==> config.mk <==
export PLATFORM = asap7
export DESIGN_NAME = rob_alloc
export DESIGN_NICKNAME = d
export VERILOG_FILES = /design/src/rtl/rob_alloc.sv
export SDC_FILE = /design/constraint.sdc
export NUM_CORES = 1
export LEC_CHECK = 0
export BUFFER_PORTS_ARGS = -buffer_cell BUFx2_ASAP7_75t_R
export CAP_MARGIN = 20
export CORE_ASPECT_RATIO = 1.25
export CORE_MARGIN = 1.2
export CORE_UTILIZATION = 40
export CORNER = TC
export DETAILED_ROUTE_END_ITERATION = 8
export GPL_ROUTABILITY_DRIVEN = 0
export GPL_TIMING_DRIVEN = 0
export MAX_ROUTING_LAYER = M5
export PLACE_DENSITY = 0.72
export SLEW_MARGIN = 20
export SYNTH_ARGS = -nofsm -noshare
export SYNTH_HDL_FRONTEND = slang
export SYNTH_SLANG_ARGS = --single-unit
==> constraint.sdc <==
# times in ps, capacitances in fF
create_clock -name clk -period 430 [get_ports clk]
set_input_delay 43 -clock clk [delete_from_list [all_inputs] [get_ports clk]]
set_output_delay 43 -clock clk [all_outputs]
set_load 0.5 [all_outputs]
==> src/rtl/rob_alloc.sv <==
// In-order ROB allocator/commit sequencer: ids issued at tail, retired at head in program order.
// Writeback-to-commit latency 1 cycle (0 with ROB_WB_COMMIT_BYPASS_EN); decode stalls on rob_full.
module rob_alloc #(
  parameter int ROB_DEPTH = 4,
  localparam int ROB = $clog2(ROB_DEPTH)
) (
  input  logic           clk,
  input  logic           reset,
  input  logic           flush_,
  input  logic           dec_e_,
  input  logic           dec_invalid,
  output logic [ROB-1:0] dec_rob_id,
  output logic           rob_full,
  output logic           rob_empty,
  output logic [ROB:0]   rob_count,
  input  logic           wb_e_,
  input  logic [ROB-1:0] wb_rob_id,
  output logic           commit_e_,
  output logic [ROB-1:0] com_rob_id,
  output logic           com_exc
);

  logic [ROB-1:0]       head_q, head_d, tail_q, tail_d;
  logic [ROB:0]         count_q, count_d;
  logic [ROB_DEPTH-1:0] valid_q, valid_d, done_q, done_d, exc_q, exc_d;
  logic                 alloc, wb_hit, head_ready, commit;

  always_comb begin
    rob_full  = (count_q == (ROB+1)'(ROB_DEPTH));
    rob_empty = (count_q == '0);
    alloc     = !dec_e_ && !rob_full;
    wb_hit    = !wb_e_ && valid_q[wb_rob_id];
`ifdef ROB_WB_COMMIT_BYPASS_EN
    head_ready = valid_q[head_q] && (done_q[head_q] || (!wb_e_ && (wb_rob_id == head_q)));
`else
    head_ready = valid_q[head_q] && done_q[head_q];
`endif
    commit = head_ready && flush_;
  end

  always_comb begin
    dec_rob_id = tail_q;
    rob_count  = count_q;
    commit_e_  = !commit;
    com_rob_id = head_q;
    com_exc    = commit && exc_q[head_q];
  end

  always_comb begin
    head_d  = head_q;
    tail_d  = tail_q;
    count_d = count_q;
    valid_d = valid_q;
    done_d  = done_q;
    exc_d   = exc_q;
    if (!flush_) begin
      head_d  = '0;
      tail_d  = '0;
      count_d = '0;
      valid_d = '0;
      done_d  = '0;
      exc_d   = '0;
    end else begin
      if (wb_hit) done_d[wb_rob_id] = 1'b1;
      if (alloc) begin
        valid_d[tail_q] = 1'b1;
        done_d[tail_q]  = dec_invalid;
        exc_d[tail_q]   = dec_invalid;
        tail_d          = tail_q + ROB'(1);
      end
      // Retirement clears last so a same-cycle writeback to head cannot leave a stale done bit.
      if (commit) begin
        valid_d[head_q] = 1'b0;
        done_d[head_q]  = 1'b0;
        exc_d[head_q]   = 1'b0;
        head_d          = head_q + ROB'(1);
      end
      if (alloc && !commit)      count_d = count_q + (ROB+1)'(1);
      else if (commit && !alloc) count_d = count_q - (ROB+1)'(1);
    end
  end

  always_ff @(posedge clk) begin
    if (reset) begin
      head_q  <= '0;
      tail_q  <= '0;
      count_q <= '0;
      valid_q <= '0;
      done_q  <= '0;
      exc_q   <= '0;
    end else begin
      head_q  <= head_d;
      tail_q  <= tail_d;
      count_q <= count_d;
      valid_q <= valid_d;
      done_q  <= done_d;
      exc_q   <= exc_d;
    end
  end

endmodule

==> asap7_excerpts/config.mk <==
# Some lines of asap7/config.mk
# A value set with ?= is a default, which the design's own settings replace.
export DONT_USE_CELLS          = *x1p*_ASAP7* *xp*_ASAP7*
export DONT_USE_CELLS          += SDF* ICG*
export MIN_ROUTING_LAYER       ?= M2
export MIN_CLK_ROUTING_LAYER   ?= M4
export MAX_ROUTING_LAYER       ?= M7
==> asap7_excerpts/tech.lef <==
# Some lines of asap7/lef/asap7_tech_1x_201209.lef
LAYER M2
  TYPE ROUTING ;
  DIRECTION HORIZONTAL ;
  WIDTH 0.018 ;
  PITCH 0.045 0.036 ;
END M2
LAYER M3
  TYPE ROUTING ;
  DIRECTION VERTICAL ;
  PITCH 0.036 ;
  WIDTH 0.018 ;
END M3
LAYER M4
  TYPE ROUTING ;
  DIRECTION HORIZONTAL ;
  PITCH 0.048 ;
  WIDTH 0.024 ;
END M4
LAYER M5
  TYPE ROUTING ;
  DIRECTION VERTICAL ;
  PITCH 0.048 ;
  WIDTH 0.024 ;
END M5
LAYER M6
  TYPE ROUTING ;
  DIRECTION HORIZONTAL ;
  PITCH 0.064 ;
  WIDTH 0.032 ;
END M6
LAYER M7
  TYPE ROUTING ;
  DIRECTION VERTICAL ;
  PITCH 0.064 ;
  WIDTH 0.032 ;
  TYPE ROUTING ;
  DIRECTION VERTICAL ;
END M7
# Some lines of asap7/lef/asap7sc7p5t_28_R_1x_220121a.lef
SITE asap7sc7p5t
  CLASS CORE ;
  SIZE 0.054 BY 0.270 ;
END asap7sc7p5t
==> asap7_excerpts/setRC.tcl <==
# Some lines of asap7/setRC.tcl
# kohm/um and fF/um, for estimates until the routed wires are extracted.
set_layer_rc -layer M2 -resistance 4.62311E-02 -capacitance 1.84542E-01
set_layer_rc -layer M3 -resistance 3.63251E-02 -capacitance 1.53955E-01
set_layer_rc -layer M4 -resistance 2.03083E-02 -capacitance 1.89434E-01
set_layer_rc -layer M5 -resistance 1.93005E-02 -capacitance 1.71593E-01
set_layer_rc -layer M6 -resistance 1.18619E-02 -capacitance 1.76146E-01
set_layer_rc -layer M7 -resistance 1.25311E-02 -capacitance 1.47030E-01
set_wire_rc -signal -resistance 3.23151E-02 -capacitance 1.73323E-01
set_wire_rc -clock -resistance 5.13971E-02 -capacitance 1.44549E-01
==> asap7_excerpts/cells.lib <==
/* Parts of the Liberty data used for synthesis and timing (excerpt, values as in the source). It
   holds, for a selection of cell families, the type with the most total area after synthesis of the
   first run. It also covers part of the worst setup path after layout of the first run. Delay
   tables are given for some arcs of that path, cut to the rows and columns near its slews and
   loads. Of an arc's conditions, only those that set its delay on the path are kept. Units and
   nominal conditions, the same in each file, are given once. Other cells, attributes and tables are
   omitted. */
/* asap7/lib/NLDM/asap7sc7p5t_AO_RVT_TT_nldm_211120.lib.gz */
library (asap7sc7p5t_AO_RVT_TT_nldm_211120) {
  delay_model : table_lookup;
  capacitive_load_unit (1,ff);
  leakage_power_unit : "1pW";
  time_unit : "1ps";
  voltage_unit : "1V";
  input_threshold_pct_fall : 50;
  input_threshold_pct_rise : 50;
  nom_temperature : 25;
  nom_voltage : 0.7;
  output_threshold_pct_fall : 50;
  output_threshold_pct_rise : 50;
  slew_lower_threshold_pct_fall : 10;
  slew_lower_threshold_pct_rise : 10;
  slew_upper_threshold_pct_fall : 90;
  slew_upper_threshold_pct_rise : 90;
  operating_conditions (PVT_0P7V_25C) {
    process : 1;
    temperature : 25;
    voltage : 0.7;
  }
  lu_table_template (delay_template_7x7_x1) {
    variable_1 : input_net_transition;
    variable_2 : total_output_net_capacitance;
  }
  cell (AO22x2_ASAP7_75t_R) {
    area : 0.1458;
    pin (Y) {
      direction : output;
      function : "(A1 * A2) + (B1 * B2)";
      timing () {
        related_pin : "B2";
        timing_sense : positive_unate;
        timing_type : combinational;
        when : "(!A1 * A2 * B1)";
        cell_rise (delay_template_7x7_x1) {
          index_1 ("10, 20");
          index_2 ("2.88, 5.76, 11.52, 23.04");
          values ( \
            "26.7289, 33.2076, 45.0468, 68.0914", \
            "29.8254, 36.3211, 48.1881, 71.1753" \
          );
        }
      }
    }
    pin (A1) {
      direction : input;
      capacitance : 0.510194;
    }
    pin (A2) {
      direction : input;
      capacitance : 0.558678;
    }
    pin (B1) {
      direction : input;
      capacitance : 0.546109;
    }
    pin (B2) {
      direction : input;
      capacitance : 0.584891;
    }
  }
}
/* asap7/lib/NLDM/asap7sc7p5t_INVBUF_RVT_TT_nldm_220122.lib.gz */
library (asap7sc7p5t_INVBUF_RVT_TT_nldm_211120) {
  lu_table_template (delay_template_7x7_x1) {
    variable_1 : input_net_transition;
    variable_2 : total_output_net_capacitance;
  }
  cell (BUFx6f_ASAP7_75t_R) {
    area : 0.1458;
    pin (Y) {
      direction : output;
      function : "A";
      timing () {
        related_pin : "A";
        timing_sense : positive_unate;
        timing_type : combinational;
        cell_fall (delay_template_7x7_x1) {
          index_1 ("20, 40");
          index_2 ("5.76, 11.52");
          values ( \
            "23.4789, 27.2467", \
            "29.6023, 33.501" \
          );
        }
      }
    }
    pin (A) {
      direction : input;
      capacitance : 1.20287;
    }
  }
  cell (INVx1_ASAP7_75t_R) {
    area : 0.04374;
    leakage_power () {
      value : 51.1588;
    }
    pin (Y) {
      direction : output;
      function : "!A";
      timing () {
        related_pin : "A";
        timing_sense : negative_unate;
        timing_type : combinational;
        cell_fall (delay_template_7x7_x1) {
          index_1 ("20, 40, 80, 160");
          index_2 ("0.72, 1.44");
          values ( \
            "10.1061, 13.3743", \
            "13.269, 17.8226", \
            "17.3575, 23.7179", \
            "22.5185, 31.2389" \
          );
        }
      }
    }
    pin (A) {
      direction : input;
      capacitance : 0.619928;
    }
  }
}
/* asap7/lib/NLDM/asap7sc7p5t_OA_RVT_TT_nldm_211120.lib.gz */
library (asap7sc7p5t_OA_RVT_TT_nldm_211120) {
  cell (OA211x2_ASAP7_75t_R) {
    area : 0.11664;
    leakage_power () {
      value : 158.446;
    }
    pin (Y) {
      direction : output;
      function : "(A1 * B * C) + (A2 * B * C)";
    }
    pin (A1) {
      direction : input;
      capacitance : 0.488092;
    }
    pin (A2) {
      direction : input;
      capacitance : 0.516908;
    }
    pin (B) {
      direction : input;
      capacitance : 0.393812;
    }
    pin (C) {
      direction : input;
      capacitance : 0.404454;
    }
  }
}
/* asap7/lib/NLDM/asap7sc7p5t_SEQ_RVT_TT_nldm_220123.lib */
library (asap7sc7p5t_SEQ_RVT_TT_nldm_220123) {
  lu_table_template (delay_template_7x7) {
    variable_1 : input_net_transition;
    variable_2 : total_output_net_capacitance;
  }
  cell (DFFHQNx1_ASAP7_75t_R) {
    area : 0.2916;
    leakage_power () {
      value : 229.737;
    }
    pin (QN) {
      direction : output;
      function : "IQN";
      timing () {
        related_pin : "CLK";
        timing_sense : non_unate;
        timing_type : rising_edge;
        cell_fall (delay_template_7x7) {
          index_1 ("20, 40");
          index_2 ("0.72, 1.44");
          values ( \
            "50.4067, 55.6394", \
            "56.0443, 61.2689" \
          );
        }
      }
    }
    pin (CLK) {
      direction : input;
      capacitance : 0.474736;
    }
    pin (D) {
      direction : input;
      capacitance : 0.558822;
    }
    ff (IQN,IQNN) {
      clocked_on : "CLK";
      next_state : "!D";
    }
  }
}
/* asap7/lib/NLDM/asap7sc7p5t_SIMPLE_RVT_TT_nldm_211120.lib.gz */
library (asap7sc7p5t_SIMPLE_RVT_TT_nldm_211120) {
  lu_table_template (delay_template_7x7_x1) {
    variable_1 : input_net_transition;
    variable_2 : total_output_net_capacitance;
  }
  cell (AND2x2_ASAP7_75t_R) {
    area : 0.08748;
    leakage_power () {
      value : 149.786;
    }
    pin (Y) {
      direction : output;
      function : "(A * B)";
    }
    pin (A) {
      direction : input;
      capacitance : 0.483326;
    }
    pin (B) {
      direction : input;
      capacitance : 0.526322;
    }
  }
  cell (AND3x1_ASAP7_75t_R) {
    area : 0.08748;
    pin (Y) {
      direction : output;
      function : "(A * B * C)";
      timing () {
        related_pin : "A";
        timing_sense : positive_unate;
        timing_type : combinational;
        cell_fall (delay_template_7x7_x1) {
          index_1 ("10, 20");
          index_2 ("1.44, 2.88");
          values ( \
            "18.288, 23.1611", \
            "21.6271, 26.5199" \
          );
        }
      }
    }
    pin (A) {
      direction : input;
      capacitance : 0.589755;
    }
    pin (B) {
      direction : input;
      capacitance : 0.553015;
    }
    pin (C) {
      direction : input;
      capacitance : 0.55229;
    }
  }
  cell (NAND2x1_ASAP7_75t_R) {
    area : 0.08748;
    leakage_power () {
      value : 91.2355;
    }
    pin (Y) {
      direction : output;
      function : "(!A) + (!B)";
    }
    pin (A) {
      direction : input;
      capacitance : 0.990183;
    }
    pin (B) {
      direction : input;
      capacitance : 0.990331;
    }
  }
  cell (OR3x1_ASAP7_75t_R) {
    area : 0.08748;
    pin (Y) {
      direction : output;
      function : "(A) + (B) + (C)";
      timing () {
        related_pin : "B";
        timing_sense : positive_unate;
        timing_type : combinational;
        cell_fall (delay_template_7x7_x1) {
          index_1 ("10, 20");
          index_2 ("0.72, 1.44");
          values ( \
            "28.5706, 32.1562", \
            "30.9661, 34.5532" \
          );
        }
      }
    }
    pin (A) {
      direction : input;
      capacitance : 0.591509;
    }
    pin (B) {
      direction : input;
      capacitance : 0.553062;
    }
    pin (C) {
      direction : input;
      capacitance : 0.553348;
    }
  }
}
[The excerpt's cells in the synthesized netlist of the first run]
Instances and area
  DFFHQNx1: count 19, area of all instances 5.540 µm²
  OA211x2: count 9, area of all instances 1.050 µm²
  NAND2x1: count 11, area of all instances 0.962 µm²
  AND2x2: count 10, area of all instances 0.875 µm²
  AND3x1: count 9, area of all instances 0.787 µm²
  INVx1: count 17, area of all instances 0.744 µm²
  OR3x1: count 8, area of all instances 0.700 µm²
  AO22x2: count 1, area of all instances 0.146 µm²
  BUFx6f: count 1, area of all instances 0.146 µm²
  other types (14): count 32, area of all instances 3.674 µm²
  all cells: count 117, area of all instances 14.624 µm²

[Cell delays on the worst setup path of the routed design of the first run]
With extracted wires. A load is pins plus wire; the timer also models wire resistance, so a delay can differ from the table's value at that load.
Start of the path
  path type: register to register
  clock arrival at the launching flip-flop: 45.5 ps
Arcs
  DFFHQNx1: pins CLK -> QN, edge in and out rise -> fall, wire delay to the input 0.0 ps, slew at the input 33.2 ps, load 1.21 fF, cell delay 57.7 ps, arrival at the output 103.2 ps
  BUFx6f: pins A -> Y, edge in and out fall -> fall, wire delay to the input 0.0 ps, slew at the input 22.8 ps, load 6.89 fF, cell delay 24.9 ps, arrival at the output 128.1 ps
  OR3x1: pins B -> Y, edge in and out fall -> fall, wire delay to the input 0.7 ps, slew at the input 13.4 ps, load 1.35 fF, cell delay 32.5 ps, arrival at the output 161.3 ps
  OAI21x1: pins B -> Y, edge in and out fall -> rise, wire delay to the input 0.1 ps, slew at the input 16.8 ps, load 0.65 fF, cell delay 9.1 ps, arrival at the output 170.5 ps
  AO22x2: pins B2 -> Y, edge in and out rise -> rise, wire delay to the input 0.0 ps, slew at the input 17.6 ps, load 7.50 fF, cell delay 38.2 ps, arrival at the output 208.8 ps
  INVx5: pins A -> Y, edge in and out rise -> fall, wire delay to the input 2.0 ps, slew at the input 40.9 ps, load 3.25 fF, cell delay 12.2 ps, arrival at the output 222.9 ps
  AND2x2: pins A -> Y, edge in and out fall -> fall, wire delay to the input 0.4 ps, slew at the input 13.8 ps, load 1.60 fF, cell delay 23.4 ps, arrival at the output 246.7 ps
  FAx1: pins CI -> CON, edge in and out fall -> rise, wire delay to the input 0.1 ps, slew at the input 11.2 ps, load 1.35 fF, cell delay 25.5 ps, arrival at the output 272.3 ps
  INVx1: pins A -> Y, edge in and out rise -> fall, wire delay to the input 0.1 ps, slew at the input 49.3 ps, load 0.67 fF, cell delay 13.9 ps, arrival at the output 286.2 ps
  AND3x1: pins A -> Y, edge in and out fall -> fall, wire delay to the input 0.1 ps, slew at the input 15.2 ps, load 1.69 fF, cell delay 20.8 ps, arrival at the output 307.0 ps
  OR3x1: pins C -> Y, edge in and out fall -> fall, wire delay to the input 0.2 ps, slew at the input 15.4 ps, load 1.25 fF, cell delay 32.8 ps, arrival at the output 340.0 ps
  AOI21x1: pins A1 -> Y, edge in and out fall -> rise, wire delay to the input 0.1 ps, slew at the input 16.2 ps, load 0.60 fF, cell delay 11.8 ps, arrival at the output 351.8 ps
At the end point
  arrival time: 351.9 ps
  data required time: 466.3 ps
  path slack: 114.5 ps

==> results.py, run 1 <==
metrics = {
    "pwr": {
        "power_leakage_nw": 16.1,
        "ir_worst_vdd_mv": 1.72,
        "cellPowerDensity_nw_per_um2": 5280,
    },
    "floorplanning": {
        "io_pins": 19,
        "core_sq_um": 34.6,
        "initial_utilization_pct": 42.2,
        "row_count": 24,
        "dieHeight_um": 9.16,
        "die_w_um": 7.81,
        "dieArea_sq_um": 71.5,
    },
    "placed_design": {
        "io_buffers": 18,
        "placed_area_sq_um": 17.3,
        "hpwl_um": 217,
        "dp.cells": 183,
        "post-place-ws_ps": 115,
    },
    "global_routing": {
        "grt_remaining_overflow": 0,
        "grt_max_degree": 11,
        "grt_pass1_wl_um": 450,
        "grtUsageTotal_pct": 6.19,
        "grt_pass1_vias": 1021,
    },
    "setup_path": {
        "crit_fanout": 8,
        "startpoint_type": "flop",
        "worst-r2r-setup-slack_ps": 114,
        "worst_r2r_path_depth": 11,
        "endpoint_kind": "flop",
        "critPathRequiredTime_ps": 466,
        "cp.arrival_ps": 352,
        "r2r-end": "rob_count[2]",
        "path_class": "reg2reg",
        "r2r_start": "com_rob_id[0]",
        "crit_start": "com_rob_id[0]",
    },
    "routing": {
        "wl_m3_um": 127,
        "drtIter0Drc": 4,
        "routed_wl_um": 262,
        "drc_errors": 0,
        "wl_m4_um": 19,
        "post_drt_wl_per_cell_um": 1.40,
        "vias": 1030,
        "viasPerCell": 5.51,
        "firstDrtPassIters": 4,
        "wl_m2_um": 112,
        "drtAntennaViolNets": 0,
    },
    "cts": {
        "clk_pin_slew_ps": 33,
        "cts_tree": "done",
        "cts_buffers": 3,
        "cts_setup_buffers": 0,
        "clockBufferDepth": 2,
        "hold_buffers": 0,
        "clk_latency_ps": 46,
        "cts-root-buf": "BUFx2",
        "htree_levels": 1,
        "ctsResizeCount": 0,
        "clock-sinks": 19,
    },
    "yosys": {
        "synth_adder_area_share_pct": 1.40,
        "synthDistinctLibCells": 23,
        "synthXorXnorAreaFrac_pct": 4.39,
        "avgSynthCellArea_sq_um": 0.125,
        "synth-compound-area-share_pct": 17.9,
        "ys_seq_area_share_pct": 37.9,
        "synthesis.nets": 126,
        "synth_comb_area_leader": "simple AND/OR/NAND/NOR gates",
        "yosys.area_share.simple_pct": 30.8,
        "ys_ff_latch": 19,
        "ys.warnings.count": 1,
        "syn_inst": 117,
        "syn_area_sq_um": 14.6,
    },
    "min_path": {
        "hold_class": "in2reg",
        "whs_endpoint": "rob_count[2]",
        "hold_depth": 3,
        "hold_start": "flush_",
    },
    "run": {
        "maxCapViolCount": 0,
    },
    "sta": {
        "fin_crit_ps": 316,
        "fmax_ghz": 3.17,
        "final.period_utilization_pct": 73.4,
        "finalWorstSetupSlack_ps": 114,
        "rsz0062_at_grt": "no",
        "fin_setup_tns_ps": 0,
        "max_slew_margin_pct": 81.5,
        "skew_ps": 4.13,
        "setup_viol": 0,
        "hold_violations": 0,
        "slew_violations": 0,
        "max_slew.worst_pin.slew_ps": 59.1,
    },
    "cells_and_area": {
        "drive_gt1_share_pct": 41.0,
        "fin_nets": 149,
        "syn2layout_area_growth_pct": 20.5,
        "num_antenna_cells": 0,
        "final_util_pct": 50.9,
        "final_cells": 187,
        "final_area_sq_um": 17.6,
    },
    "run_status": {
        "outcome": "finished clean",
    },
}
==> where the power goes <==
part	total [mW]	internal, mW	switching (mW)
Combinational	0.0130	0.00676	0.00623
Clock	0.0252	0.00951	0.0157
Sequential	0.0548	0.0534	0.00132
Total	0.0930	0.0697	0.0233
==> kinds of logic after synthesis <==
logic type / count (synthesis)
XOR/XNOR: 4
adder cells (fa/ha/maj): 1
buffers and inverters: 21
AND/OR/NAND/NOR: 49
AO/OA/AOI/OAI: 23
flip-flops: 19
==> cells in the mapped netlist <==
| cell | n | area share [%] |
|---|---|---|
| AND3x1 | 9 | 5.4 |
| FAx1 | 1 | 1.4 |
| AND2x2 | 10 | 6.0 |
| AO21x1 | 3 | 1.8 |
| DFFHQNx1 | 19 | 38 |
| OR2x2 | 2 | 1.2 |
| BUFx6f | 1 | 1.0 |
| OR4x1 | 4 | 2.8 |
| OA21x2 | 4 | 2.8 |
| OAI21x1 | 3 | 2.4 |
| OA211x2 | 9 | 7.2 |
| INVx5 | 1 | 0.70 |
| NAND2x1 | 11 | 6.6 |
| AND2x6 | 1 | 1.2 |
| AOI21x1 | 2 | 1.6 |
| NOR2x1 | 3 | 1.8 |
| OR3x1 | 8 | 4.8 |
| INVx1 | 17 | 5.1 |
| AOI211x1 | 1 | 1.2 |
| AO22x2 | 1 | 1.0 |
| NOR3x1 | 1 | 1.1 |
| XNOR2x2 | 4 | 4.4 |
| INVx2 | 2 | 0.80 |
==> flip-flops by register name, indices dropped and copies added, names as in the netlist <==
signal      cells
com_rob_id      2
dec_rob_id      2
done_q          4
exc_q           4
rob_count       3
valid_q         4
==> cells in the final DEF (no fill, tap or decap), types with 2 or more instances in the layout <==
master | Yosys | final
NOR2x1 | 3 | 3
OR2x2 | 2 | 2
BUFx2 | 0 | 22
AOI21x1 | 2 | 2
INVx1 | 17 | 17
AO21x1 | 3 | 3
AND2x2 | 10 | 10
OAI21x1 | 3 | 3
OA211x2 | 9 | 9
INVx2 | 2 | 2
NAND2x1 | 11 | 11
XNOR2x2 | 4 | 4
OR4x1 | 4 | 4
AND3x1 | 9 | 9
OR3x1 | 8 | 8
DFFHQNx1 | 19 | 19
OA21x2 | 4 | 4
==> per-layer routing <==
metal	vias up	global-route usage, %	share of wire [%]
M2	553	11.5	43
M1	431	-	-
M6	0	-	0
M7	-	-	0
M5	0	0.847	0.76
M3	40	9.24	48
M4	6	1.54	7.3
==> worst max-delay path by stage <==
stage | to
after floorplan | rob_count[2]
after global placement | rob_count[2]
after detailed placement | rob_count[2]
after CTS | rob_count[2]
after global routing | rob_count[2]
final | rob_count[2]
==> metrics by stage <==
stage / power [mW] / hold slack [ps]
after floorplan: 0.0663 / 53.9
after global placement: 0.0699 / 59.5
after detailed placement: 0.0701 / 59.8
after CTS: 0.0931 / 26.7
after global routing: 0.0953 / 26.6
final: 0.0930 / 25.9
==> area by class of cell <==
cell class,count,area [sq um]
tap,48,1.40
timing repair buffer,18,1.31
inverter,20,0.962
buffer,1,0.146
clock buffer,4,0.292
sequential,19,5.54
multi-input combinational,77,7.98
fill,183,17.0
==> worst max-delay path, stage by stage, from the launching register on <==
cell      delay, ps
DFFHQNx1         58
BUFx6f           25
OR3x1            32
OAI21x1           9
AO22x2           38
INVx5            12
AND2x2           23
FAx1             26
INVx1            14
AND3x1           21
OR3x1            33
AOI21x1          12
(Power assumes the default switching activity.)
==> run 2: changes to the inputs <==
==> constraint.sdc (replaced) <==
# times in ps, capacitances in fF
create_clock -name clk -period 310 [get_ports clk]
set_input_delay 31 -clock clk [delete_from_list [all_inputs] [get_ports clk]]
set_output_delay 31 -clock clk [all_outputs]
set_load 0.5 [all_outputs]
==> run 2 against run 1 <==
Effect of this change:
- clock skew up 0.063 ps
- final cell count is 2.1% higher
- routed wire length up 1.1%
- first-iteration DRC count rose to 3.3 times the previous value
- utilization grew 1.2 points
- total power grew 39%
- sequential power up 39%
- flip-flop and latch count is the same
- clock-buffer cell count unchanged
- register-to-register slack lost 100 ps
- clock power grew 38%
- critical path depth decreased by 4
- critical endpoint is now com_exc
==> results.py, run 2 (synthesis gave the netlist of run 1 again) <==
metrics = {
    "cts": {
        "clockBufferDepth": 2,
        "clock-sinks": 19,
        "clk_pin_slew_ps": 33,
        "htree_levels": 1,
        "clk_latency_ps": 46,
        "cts_tree": "done",
        "cts-root-buf": "BUFx2",
        "cts_buffers": 3,
    },
    "placed_design": {
        "io_buffers": 18,
        "placed_area_sq_um": 17.3,
        "hpwl_um": 217,
        "dp.cells": 183,
    },
    "global_routing": {
        "grt_max_degree": 11,
        "grt_pass1_vias": 1024,
        "grt_remaining_overflow": 0,
        "grtUsageTotal_pct": 6.22,
        "grt_pass1_wl_um": 452,
    },
    "routing": {
        "viasPerCell": 5.49,
        "drtIter0Drc": 13,
        "routed_wl_um": 265,
        "vias": 1049,
        "post_drt_wl_per_cell_um": 1.39,
        "firstDrtPassIters": 4,
        "drtAntennaViolNets": 0,
        "drc_errors": 0,
    },
    "sta": {
        "setup_viol": 0,
        "slew_violations": 0,
        "fmax_ghz": 3.36,
        "max_slew_margin_pct": 83.5,
        "hold_violations": 0,
        "skew_ps": 4.19,
        "max_slew.worst_pin.slew_ps": 52.9,
        "fin_setup_tns_ps": 0,
        "final.period_utilization_pct": 95.9,
        "fin_crit_ps": 297,
    },
    "cells_and_area": {
        "nFillCells": 188,
        "final_area_sq_um": 18.1,
        "final_cells": 191,
        "syn2layout_area_growth_pct": 23.4,
        "biggestRegsByFlops": "done_q: 4 flops, exc_q: 4 flops, valid_q: 4 flops",
        "num_antenna_cells": 0,
        "fin_nets": 153,
        "layout_common_cells": "BUFx2, DFFHQNx1, INVx1, NAND2x1",
        "final_util_pct": 52.1,
        "layout_commonest_cell": "BUFx2",
        "drive_gt1_share_pct": 43.4,
    },
    "floorplanning": {
        "die_w_um": 7.81,
        "row_count": 24,
        "dieHeight_um": 9.16,
        "io_pins": 19,
        "dieArea_sq_um": 71.5,
        "core_sq_um": 34.6,
        "initial_utilization_pct": 42.2,
    },
    "setup_path": {
        "path_class": "reg2out",
        "endpoint_kind": "output pin",
        "crit_fanout": 8,
        "worst-r2r-setup-slack_ps": 13,
        "critPathRequiredTime_ps": 279,
        "cp.arrival_ps": 266,
        "startpoint_type": "flop",
    },
    "run_status": {
        "outcome": "finished clean",
    },
    "min_path": {
        "hold_class": "in2reg",
    },
    "pwr": {
        "ir_worst_vdd_mv": 2.37,
        "cellPowerDensity_nw_per_um2": 7160,
        "power_leakage_nw": 17.1,
    },
    "run": {
        "maxCapViolCount": 0,
    },
}
run 2: changes by cell type in the layout (fill, tap and decap cells not counted):
cell      delta
BUFx3        +4
AND2x2       -1
AND2x4       +1
DFFHQNx1     -1
DFFHQNx2     +1
run 2: cell type report:
cell class / instances / area (sq um) / area share [%]
Inverter: 20 / 0.962 / 5.33
Multi-Input combinational cell: 77 / 8.03 / 44.5
Sequential cell: 19 / 5.55 / 30.8
Clock buffer: 4 / 0.292 / 1.62
Tap cell: 48 / 1.40 / 7.75
Timing Repair Buffer: 22 / 1.66 / 9.21
Buffer: 1 / 0.146 / 0.808
run 2: final timing paths:
check             depth (start not counted)           end     startpoint
setup reg to reg                         11  rob_count[2]  com_rob_id[0]
hold / removal                            4  rob_count[2]          reset
setup / recovery                          7       com_exc  com_rob_id[0]
hold reg to reg                           1    valid_q[1]     valid_q[1]
run 2: layer usage:
metal	wire length, um	global-route usage [%]	part of all wire, %	up-vias
M1	-	-	-	439
M2	112	11.6	42	560
M3	128	9.24	48	44
M4	22	1.54	8.3	6
M5	2	0.847	0.75	0
M6	0	-	0	0
M7	0	-	0	-
run 2: worst max-delay path: stages, from the launching register on:
cell,delay (ps)
DFFHQNx1,58
BUFx6f,24
OR3x1,30
OAI21x1,9
AO22x2,32
BUFx3,26
OA21x2,23
BUFx2,17
run 2: metrics by stage:
| step | hold slack, ps | setup WS, ps | total power [mW] |
|---|---|---|---|
| floorplan | 42.2 | 7.05 | 0.0920 |
| global placement | 59.5 | -4.50 | 0.0969 |
| CTS | 14.7 | 6.77 | 0.129 |
| detailed placement | 59.8 | -4.84 | 0.0972 |
| global route | 14.6 | -0.00330 | 0.133 |
| finish | 14.3 | 12.7 | 0.129 |
run 2: report_power, final:
part | internal, mW | leakage [nW] | switching, mW | total [mW]
clock network | 0.0132 | 0.273 | 0.0217 | 0.0349
logic | 0.00962 | 12.6 | 0.00870 | 0.0183
registers | 0.0742 | 4.24 | 0.00182 | 0.0760
total | 0.0970 | 17.1 | 0.0322 | 0.129
run 2: what timing repair did:
item | CTS | global route
pin swaps | 1 | 4
setup endpoints to repair | 1 | 2
setup buffers | 1 | 3
hold buffers | 0 | 0
resized for setup | 0 | 2
==> run 3: changes to the inputs <==
--- a/config.mk
+++ b/config.mk
@@ -11,11 +11,11 @@
 export CORE_MARGIN = 1.2
 export CORE_UTILIZATION = 40
 export CORNER = TC
+export CTS_BUF_LIST = BUFx4_ASAP7_75t_R BUFx8_ASAP7_75t_R
 export DETAILED_ROUTE_END_ITERATION = 8
 export GPL_ROUTABILITY_DRIVEN = 0
 export GPL_TIMING_DRIVEN = 0
 export MAX_ROUTING_LAYER = M5
-export PLACE_DENSITY = 0.72
 export SLEW_MARGIN = 20
 export SYNTH_ARGS = -nofsm -noshare
 export SYNTH_HDL_FRONTEND = slang
==> constraint.sdc (replaced) <==
# times in ps, capacitances in fF
create_clock -name clk -period 295 [get_ports clk]
set_input_delay 29.5 -clock clk [delete_from_list [all_inputs] [get_ports clk]]
set_output_delay 29.5 -clock clk [all_outputs]
set_load 0.5 [all_outputs]
==> run 3 against run 2 <==
Effect of this change:
- the run now ends with setup timing unresolved
- total power rose by 12%
- clock skew decreased by 1.7 ps
- die area stayed put
- flip-flop and latch count did not move
- hold slack worse by 6.5 ps
- clock power up 28%
- utilization is 1.6 points higher
- largest power group unchanged
==> results.py, run 3 (synthesis gave the netlist of run 1 again) <==
metrics = {
    "run_status": {
        "outcome": "finished with violations",
        "failed_checks": "setup timing",
    },
    "sta": {
        "max_slew.worst_pin.slew_ps": 55.2,
        "fmax_ghz": 3.38,
        "rsz0062_at_grt": "yes",
        "final.period_utilization_pct": 100,
        "hold_violations": 0,
        "fin_crit_ps": 296,
        "finalWorstSetupSlack_ps": -0.915,
        "skew_ps": 2.51,
        "setup_viol": 1,
        "slew_violations": 0,
        "fin_setup_tns_ps": -0.915,
        "max_slew_margin_pct": 82.7,
    },
    "floorplanning": {
        "initial_utilization_pct": 42.2,
        "die_w_um": 7.81,
        "io_pins": 19,
        "dieArea_sq_um": 71.5,
        "core_sq_um": 34.6,
        "dieHeight_um": 9.16,
        "row_count": 24,
    },
    "placed_design": {
        "post-place-ws_ps": -20.1,
        "io_buffers": 18,
        "hpwl_um": 221,
    },
    "min_path": {
        "hold_start": "dec_invalid",
        "hold_depth": 3,
        "hold_class": "in2reg",
        "whs_endpoint": "exc_q[1]",
    },
    "pwr": {
        "power_leakage_nw": 18.4,
        "cellPowerDensity_nw_per_um2": 7770,
        "internal_power_mw": 0.108,
        "pwr-share-seq_pct": 54.9,
        "p_clk_share_pct": 30.9,
        "ir_worst_vdd_mv": 3.44,
        "combPwrFrac_pct": 14.2,
        "power.switching_mw": 0.0365,
        "p_sw_share_pct": 25.3,
    },
    "global_routing": {
        "grt_pass1_wl_um": 479,
        "use_m2_pct": 11.4,
        "grt.busiest_layer": "M2",
        "grt.m3_usage_pct": 10.5,
        "grt_pass1_vias": 1066,
        "m4_usage_pct": 1.60,
        "grtUsageTotal_pct": 6.56,
        "grt_max_degree": 12,
        "grt_remaining_overflow": 0,
    },
    "cells_and_area": {
        "drive_gt1_share_pct": 44.6,
        "fin_nets": 158,
        "biggestRegsByFlops": "done_q: 4 flops, exc_q: 4 flops, valid_q: 4 flops",
        "num_antenna_cells": 0,
        "layout_common_cells": "DFFHQNx1, INVx1, BUFx2, NAND2x1",
        "syn2layout_area_growth_pct": 27.3,
        "layout_commonest_cell": "DFFHQNx1",
    },
    "routing": {
        "routed_wl_um": 284,
        "viasPerCell": 5.44,
        "vias": 1067,
        "wl_m4_um": 15,
        "post_drt_wl_per_cell_um": 1.45,
        "drtIter0Drc": 11,
        "drtAntennaViolNets": 0,
        "wl_m2_um": 119,
        "drc_errors": 0,
        "firstDrtPassIters": 2,
        "wl_m3_um": 144,
    },
    "run": {
        "maxCapViolCount": 0,
    },
    "setup_path": {
        "endpoint_kind": "flop",
        "critPathBufInv": 3,
        "cpPeakStageDelay_ps": 55,
        "r2r_start": "com_rob_id[0]",
        "crit_fanout": 5,
        "path_common_cell": "OR3x1",
        "worst_r2r_path_depth": 11,
        "r2r-end": "rob_count[2]",
        "cp.arrival_ps": 336,
        "critPathRequiredTime_ps": 335,
        "crit_chain": "BUFx6f, OR3x1, OAI21x1, AO22x2, INVx5, AND2x4, FAx1, INVx1, AND3x1, OR3x1, AOI21x1",
        "path_class": "reg2reg",
        "startpoint_type": "flop",
        "worst-r2r-setup-slack_ps": -0.9,
        "critPathSlowestCell": "DFFHQNx1",
        "path_delay_family": "simple AND/OR/NAND/NOR gates",
    },
    "cts": {
        "hold_buffers": 0,
        "cts-root-buf": "BUFx4",
        "clockBufferDepth": 2,
        "clk_latency_ps": 52,
        "cts_tree": "done",
        "htree_levels": 1,
        "cts_buffers": 3,
        "clock-sinks": 19,
        "clk_pin_slew_ps": 23,
    },
}
run 3: cell types whose count changed in the layout (fill, tap and decap cells not counted):
cell / before / now
BUFx2: 22 / 17
BUFx3: 4 / 9
BUFx4: 0 / 3
BUFx6f: 1 / 2
DFFHQNx1: 18 / 19
DFFHQNx2: 1 / 0
INVx2: 2 / 3
run 3: worst max-delay path by stage:
stage                              from  cells after the start  slack [ps]           end
after global placement    com_rob_id[0]                     11         -19  rob_count[2]
after global routing      com_rob_id[0]                     11         -10  rob_count[2]
final                     com_rob_id[0]                     11        -0.9  rob_count[2]
after detailed placement  com_rob_id[0]                     11         -20  rob_count[2]
after floorplan           com_rob_id[0]                     11          -6  rob_count[2]
after CTS                 com_rob_id[0]                     11          -4  rob_count[2]
run 3: final cells by class:
| cell class | count | area (sq um) |
|---|---|---|
| plain buffers | 1 | 0.146 |
| repair buffers | 27 | 2.17 |
| inverters | 20 | 0.962 |
| well taps | 48 | 1.40 |
| fillers | 209 | 16.0 |
| flip-flops and latches | 19 | 5.54 |
| clock buffers | 3 | 0.306 |
| clock inverters | 1 | 0.0583 |
| multi-input cells | 77 | 8.03 |
run 3: tightest hold or removal path, stage by stage:
cell and delay [ps]:
BUFx2 17, NOR2x1 15, AOI211x1 13
run 3: power by group through the flow:
stage               sequential, mW  clock [mW]  combinational [mW]
finish                      0.0795      0.0447              0.0205
global placement            0.0831           0              0.0191
CTS                         0.0796      0.0447              0.0202
global route                0.0797      0.0460              0.0217
detailed placement          0.0832           0              0.0193
floorplan                   0.0829           0              0.0140
run 3: what timing repair did:
action / in CTS / in global routing
gates resized for setup: 1 / 0
setup buffers: 4 / 5
pin swaps: 5 / 6
setup endpoints to repair: 1 / 3
run 3: routing by layer:
metal	part of all wire (%)	vias up
M1	-	449
M2	42	576
M3	51	34
M4	5.3	8
M5	1.4	0
M6	0	0
M7	0	-
run 3: metrics by stage:
| step | hold slack (ps) | instance area, sq um | total power, mW | util [%] | cells |
|---|---|---|---|---|---|
| 2_1_floorplan | 40.7 | 14.7 | 0.0969 | - | 117 |
| 3_3_place_gp | 59.8 | 17.4 | 0.102 | 50.2 | 183 |
| 3_5_place_dp | 60.2 | 17.4 | 0.102 | 50.2 | 183 |
| 4_1_cts | 8.31 | 18.2 | 0.145 | 52.5 | 191 |
| 5_1_grt | 9.43 | 18.6 | 0.147 | 53.7 | 196 |
| 6_report | 7.84 | 18.6 | 0.145 | 53.7 | 196 |
